`src/rtl/hazard_pkg.sv`:
```
// Shared types and constants for the pipeline hazard controller.
package hazard_pkg;

    typedef enum logic [1:0] {
        RUN   = 2'd0,
        WAIT  = 2'd1,
        ERROR = 2'd2
    } wait_state_t;

    localparam logic [4:0] REG_ZERO = 5'd0;

endpackage

```
`src/rtl/hazard_mem_wait_fsm.sv`:
```
// Tracks outstanding data-memory accesses, freezes the pipeline while they
// are pending and latches a sticky error when an access exceeds TIMEOUT cycles.
module hazard_mem_wait_fsm
    import hazard_pkg::*;
#(
    parameter int TIMEOUT = 16
) (
    input  logic clk,
    input  logic rst,
    input  logic dmem_req_M,
    input  logic dmem_ready,
    output logic freeze,
    output logic mem_error
);

    localparam int CW = $clog2(TIMEOUT + 1);
    localparam logic [CW-1:0] TIMEOUT_CNT = CW'(TIMEOUT);

    wait_state_t   state;
    wait_state_t   next_state;
    logic [CW-1:0] wait_cnt;
    logic [CW-1:0] next_cnt;
    logic          mem_stall;

    assign mem_stall = dmem_req_M & ~dmem_ready;

    always_comb begin
        next_state = state;
        next_cnt   = wait_cnt;
        freeze     = 1'b0;
        case (state)
            RUN: begin
                if (mem_stall) begin
                    freeze     = 1'b1;
                    next_state = WAIT;
                    next_cnt   = CW'(1);
                end
            end
            WAIT: begin
                if (mem_stall) begin
                    freeze   = 1'b1;
                    next_cnt = wait_cnt + CW'(1);
                    if (next_cnt == TIMEOUT_CNT) begin
                        next_state = ERROR;
                    end
                end else begin
                    next_state = RUN;
                    next_cnt   = '0;
                end
            end
            ERROR: begin
                // Only reset can recover a timed-out access.
                freeze = 1'b1;
            end
            default: begin
                next_state = RUN;
                next_cnt   = '0;
            end
        endcase
    end

    always_ff @(posedge clk or posedge rst) begin
        if (rst) begin
            state     <= RUN;
            wait_cnt  <= '0;
            mem_error <= 1'b0;
        end else begin
            state     <= next_state;
            wait_cnt  <= next_cnt;
            mem_error <= mem_error | (next_state == ERROR);
        end
    end

endmodule

```
`src/rtl/hazard_unit.sv`:
```
// Pipeline hazard controller: load-use detection, branch flush, memory freeze
// with timeout, and a saturating stall-cycle counter.
module hazard_unit
    import hazard_pkg::*;
#(
    parameter int TIMEOUT = 16,
    parameter int CNT_W   = 32
) (
    input  logic             clk,
    input  logic             rst,
    input  logic [4:0]       Rs1_D,
    input  logic [4:0]       Rs2_D,
    input  logic [4:0]       RD_E,
    input  logic             RegWriteE,
    input  logic             ResultSrcE0,
    input  logic             PCSrcE,
    input  logic             dmem_req_M,
    input  logic             dmem_ready,
    output logic             StallF,
    output logic             StallD,
    output logic             StallE,
    output logic             StallM,
    output logic             FlushD,
    output logic             FlushE,
    output logic             FlushW,
    output logic             mem_error,
    output logic [CNT_W-1:0] stall_cycles
);

    logic freeze;
    logic lw_stall;

    hazard_mem_wait_fsm #(
        .TIMEOUT (TIMEOUT)
    ) u_wait_fsm (
        .clk        (clk),
        .rst        (rst),
        .dmem_req_M (dmem_req_M),
        .dmem_ready (dmem_ready),
        .freeze     (freeze),
        .mem_error  (mem_error)
    );

    assign lw_stall = ResultSrcE0 & RegWriteE & (RD_E != REG_ZERO) &
                      ((RD_E == Rs1_D) | (RD_E == Rs2_D));

    // Freeze outranks branch, which outranks load-use; everything idles in reset.
    always_comb begin
        StallF = 1'b0;
        StallD = 1'b0;
        StallE = 1'b0;
        StallM = 1'b0;
        FlushD = 1'b0;
        FlushE = 1'b0;
        FlushW = 1'b0;
        if (!rst) begin
            if (freeze) begin
                StallF = 1'b1;
                StallD = 1'b1;
                StallE = 1'b1;
                StallM = 1'b1;
                FlushW = 1'b1;
            end else if (PCSrcE) begin
                FlushD = 1'b1;
                FlushE = 1'b1;
            end else if (lw_stall) begin
                StallF = 1'b1;
                StallD = 1'b1;
                FlushE = 1'b1;
            end
        end
    end

    always_ff @(posedge clk or posedge rst) begin
        if (rst) begin
            stall_cycles <= '0;
        end else if (StallF && (stall_cycles != '1)) begin
            stall_cycles <= stall_cycles + CNT_W'(1);
        end
    end

endmodule

```
`config.mk`:
```
export PLATFORM = asap7
export DESIGN_NAME = hazard_unit
export DESIGN_NICKNAME = d
export VERILOG_FILES = /design/src/rtl/hazard_pkg.sv /design/src/rtl/hazard_mem_wait_fsm.sv /design/src/rtl/hazard_unit.sv
export SDC_FILE = /design/constraint.sdc
export NUM_CORES = 1
export LEC_CHECK = 0
export BUFFER_PORTS_ARGS = -buffer_cell BUFx2_ASAP7_75t_R
export CORE_UTILIZATION = 42
export CORNER = WC
export DETAILED_ROUTE_END_ITERATION = 6
export GPL_TIMING_DRIVEN = 0
export PLACE_DENSITY = 0.68
export SYNTH_ARGS = -nofsm -noshare
export SYNTH_HDL_FRONTEND = slang
export SYNTH_SLANG_ARGS = --single-unit
export TNS_END_PERCENT = 30
```
`constraint.sdc`:
```
# times in ps, capacitances in fF
create_clock -name clk -period 1085 [get_ports clk]
set_input_delay 271.25 -clock clk [delete_from_list [all_inputs] [get_ports clk]]
set_output_delay 271.25 -clock clk [all_outputs]
set_load 1 [all_outputs]
```
-- Word-level counts from Yosys, hierarchy flattened
Cells that the tools add are included.
- bits in registers: 40
- bits of input ports: 22
- output and inout bits: 40
- $add $sub $neg: 2
- equal/unequal tests: 8
- multiplexer cells: 21
- bitwise logic cells: 8
- reductions and logical operators: 5
- operators with widths (operator ; number):
    adder 32 x 1 -> 32 bit (second input constant) ; 1
    != test 32 bit (second input constant) ; 1
    one-hot mux 5 bit (3 select lines) ; 1
    two-way mux 1 bit ; 13
    equality test 5 bit ; 2
    two-way mux 5 bit ; 2
    two-way mux 2 bit ; 3
    one-hot mux 2 bit (3 select lines) ; 1
    adder 5 x 1 -> 5 bit (second input constant) ; 1
    equality test 5 bit (second input constant) ; 1
    nonzero test 5 bit ; 1
    bitwise AND 1 bit ; 4
    equality test 2 bit (second input constant) ; 2
    equality test 2 x 1 -> 1 bit (second input constant) ; 1
    zero test 2 bit ; 1
    != test 2 x 1 -> 1 bit (second input constant) ; 1
    inverter 1 bit ; 2
    OR 1 bit ; 2
    one-hot mux 1 bit (2 select lines) ; 1
    AND reduction 2 bit ; 1
    OR reduction 2 bit ; 1
    logical AND 1 bit ; 1

-- Longest topological paths before layout
- word-level depth: 8
- depth in mapped cells: 7
- mapped depth without buffers: 6

-- Modules after synthesis
Synthesis repeated with hierarchy kept, for this count alone.
- cell total of the unflattened synthesis: 231
- area total of the unflattened synthesis: 33.796 µm²
- modules (own cells, without submodules) (module ; instances ; cells each ; area each (µm²)):
    hazard_unit ; 1 ; 183 ; 27.571
    hazard_mem_wait_fsm ; 1 ; 48 ; 6.226

-- Worst setup path after synthesis
Ideal clock, no wire load.
- path type: in2out
- from: in rst
- to: out FlushD
- data arrival time: 570.9 ps
- data required time: 813.8 ps
- slack: 242.9 ps
- stages on the path: 2
- path buffers: 0
- cell sequence: INVx1 AND4x1
- word-level cells in the longest chain between the ends: 1
- ends and longest elaborated chain (item ; RTL line ; source):
    start, declared ; hazard_unit.sv:10 ; input logic rst,
    two-way mux 1 bit ; hazard_unit.sv:56 ; if (!rst) begin
    end, declared ; hazard_unit.sv:23 ; output logic FlushD,
Every way passes these cells.

-- Worst setup path after layout
- from: in RD_E[0]
- to: out StallF
- word-level cells in the longest chain between the ends: 7
- elaborated cells between the ends (all ways): 10
- ends and longest elaborated chain (item ; RTL line ; source):
    start, declared ; hazard_unit.sv:13 ; input logic [4:0] RD_E,
    equality test 5 bit / nonzero test 5 bit (equally long branches) ; hazard_unit.sv:45, hazard_unit.sv:44 ;
    OR 1 bit / bitwise AND 1 bit (equally long branches) ; hazard_unit.sv:45, hazard_unit.sv:44 ;
    bitwise AND 1 bit (*) ; hazard_unit.sv:44 ; assign lw_stall = ResultSrcE0 & RegWriteE & (RD_E != REG_ZERO) &
    two-way mux 1 bit (*) ; hazard_unit.sv:66 ; end else if (lw_stall) begin
    two-way mux 1 bit (*) ; hazard_unit.sv:63 ; end else if (PCSrcE) begin
    two-way mux 1 bit (*) ; hazard_unit.sv:57 ; if (freeze) begin
    two-way mux 1 bit (*) ; hazard_unit.sv:56 ;
    end, declared ; hazard_unit.sv:19 ; output logic StallF,
Mark *: on every way between the ends. The rest lies on a longest branch, timed or not.

==> summary.md <==
| Metric | Value |
|---|---|
| Filler Cells Inserted | `around 430` |
| Gr usage total | `under 10%` |
| Pre-antenna DRT Iters | `2` |
| CTS hold repair buffers | `0` |
| CP Class | `in2out` |
| Commonest non-fill, non-tap cell in the layout | `BUFx2` |
| Final hold viol count | `0` |
| Ys flop type | `DFFASRHQNx1` |
| Layout Skew | `around 11 ps` |
| # setup viols final | `0` |
| Combinational Power Share | `33.1%` |
| Status | `complete, no violations` |
| CP Capture Type | `output pin` |
| I/O pin cnt | `a little over 60` |
| Ratio of cells with drive above 1 in the final layout | `40.65%` |
| Fin Setup TNS | `0 ps` |
| Ys async rst share | `100.0%` |
| Pleak | `397.1 nW` |
| CTS Sinks | `40` |
| TritonCTS Buffers | `5` |
| Pwr/cell area | `between 2000 and 2500 nW/um^2` |
| Global-route wire length before repair | `approximately 1000 um` |
| Pins Over Slew Limit | `0` |
| DRC errors left | `0` |
| Post-Synthesis Cells | `227` |
| Row count | `32` |
| Die area | `about 120 um^2` |
| Worst Tran Pin Value | `99.03 ps` |
| Gr ovfl total | `0` |
| Shortest period the worst path allows | `851.1 ps` |
| Synthesized area per cell | `about 0.15 um^2` |
| Flop pwr share | `roughly 47%` |
| Worst min path class | `reg2reg` |
| Vias in the first global route | `2285` |
| Core Area | `76.98 um^2` |
| Switching Share | `around a third` |
| Die Span Y | `10.95 um` |
| Distinct cells, synth | `28` |
| Part of the cycle the worst path needs | `78.44%` |
| Worst Setup Start Kind | `input pin` |
| Detailed Place HPWL | `slightly below 500 um` |
| Worst skew pair latency | `85 ps` |
| Min-delay src | `stall_cycles[31]` |
| Total number of vias | `roughly 2400` |
| Worst vdd ir | `0.0008255 V` |
| Crit path launch | `RD_E[0]` |
| DRT iter0 DRCs | `42` |
| Net count reported at finish | `358` |
| RSZ-0062 raised after global routing | `no` |
| Place WS | `231.1 ps` |
| Fmax | `1175 MHz` |
| Seq/Total Area, Yosys | `about 45%` |
| Routability Congestion | `0.5354` |
| Chip width | `10.95 um` |
| Post-DRT Antenna Nets | `0` |
| Setup WS post-layout | `~230 ps` |
| Via/cell ratio | `5.950` |
| Post_cts resized | `0` |
| Final WL | `609 um` |
| Setup Fix Bufs, Post-CTS | `0` |
| Area growth syn-to-layout | `26.98%` |
| Worst-path fanout max | `7` |
| IO buf count | `between 60 and 70` |
| CTS clk-pin slew, worst paths | `68 ps` |
| FF+latch count, synth | `40` |
| Internal power | `58.12 uW` |
| Post-Syn Area | `33.67 um^2` |
| Clock Tree Root | `BUFx2` |
| WL/cell | `1.519 um` |
| Data arrival time of the critical path | `between 500 and 600 ps` |
| Warning count from the yosys run | `1` |
| Pin count of the biggest net entering global routing | `22` |
| Max Cap Viol | `0` |
| Clock network fraction of total power | `19.5%` |
| Clock Tree Buf Depth | `2` |
| Overall Power | `88.99 uW` |
| Htree depth | `2` |
| Max_slew headroom | `69.05%` |
| Most frequent cells in the layout | `72 x BUFx2, 43 x INVx1, 40 x DFFASRHQNx1, 40 x TIEHIx1, 24 x XNOR2x2` |
| Starting density of the core | `43.73%` |
| Reg2reg start | `stall_cycles[1]` |
| N_diodes | `0` |
| Switching power total | `30.48 uW` |
| CP required | `814 ps` |
| CTS tree | `done` |
[through the flow]
stage               utilization, %  instances  instance area [um^2]  hold slack (ps)
CTS                          55.53        401                 42.75            87.41
floorplan                        -        266                 35.37            82.57
global placement             54.15        391                 41.68            88.28
detailed placement           54.70        393                 42.11            89.69
global route                 55.53        401                 42.75            93.63
finish                       55.53        401                 42.75            86.54
[final timing paths]
kind	end	slack, ps	depth (start not counted)
max	StallF	234	7
min	stall_cycles[31]	87	1
max reg2reg	stall_cycles[31]	515	6
min reg2reg	stall_cycles[31]	87	1
max in group asynchronous	stall_cycles[9]	797	3
min in group asynchronous	u_wait_fsm.mem_error	195	2
[power groups by stage]
stage	registers (mW)	logic, mW	clock network [mW]
CTS	0.0422	0.0298	0.0179
global route	0.0428	0.0311	0.0188
floorplan	0.0424	0.0204	0
detailed placement	0.0431	0.0298	0
finish	0.0422	0.0294	0.0174
global placement	0.0432	0.0292	0
[synth_stat cells, types with 2 or more instances]
master       count  share of area (%)
INVx1           44                5.7
OR3x1           22                5.7
XOR2x2          10                4.8
NOR3x1           3                1.4
OR2x4            2               0.69
AO21x1           5                1.3
NOR2x1           5                1.3
XNOR2x2         24                 11
BUFx2            6                1.3
AND2x2           9                2.3
OR2x2            3               0.78
OAI21x1          9                3.1
AND4x1           5                1.5
XNOR2x1          3                1.6
OR4x2            6                2.1
DFFASRHQNx1     40                 45
NAND2x1          6                1.6
OR3x2            2               0.61
OR5x1            7                2.4
AND5x1           3                1.0
OR4x1            3               0.91
AND3x1           4                1.0
[sequential cells by signal (all words and copies together), names as in the netlist]
name and flops:
stall_cycles 32, u_wait_fsm.mem_error 1, u_wait_fsm.state 2, u_wait_fsm.wait_cnt 5
[kinds of logic after synthesis]
group / Yosys count / share of synthesized area, %
AOI/OAI and AO/OA: 17 / 5.760
xor gates and xnor gates: 37 / 17.76
buffers and inverters: 50 / 7.016
DFF: 40 / 45.04
other: 1 / 0.1299
and+or+nand+nor: 82 / 24.30
[cell type report]
class	count	area, um^2	share of cell area (%)
tap	64	1.866	4.366
tie	40	1.750	4.093
timing repair buffer	63	4.855	11.36
sequential	40	15.16	35.47
buffer	6	0.4374	1.023
clock inverter	3	0.2770	0.6480
inverter	44	1.939	4.536
multi-input combinational	136	16.10	37.65
clock buffer	5	0.3645	0.8527
[layer usage]
metal	vias to the layer above	GRT usage [%]	wire (um)
M1	915	-	-
M2	1304	13.55	236
M3	131	12.39	287
M4	36	3.091	57
M5	0	2.726	28
M6	0	0	0
M7	-	0	0
[critical path: stages]
cell     delay, ps
BUFx2           29
XOR2x2          41
OR5x1           80
AO211x2         43
NAND2x1         43
BUFx2           44
BUFx2           27
Power figures use the tool's default switching activity.
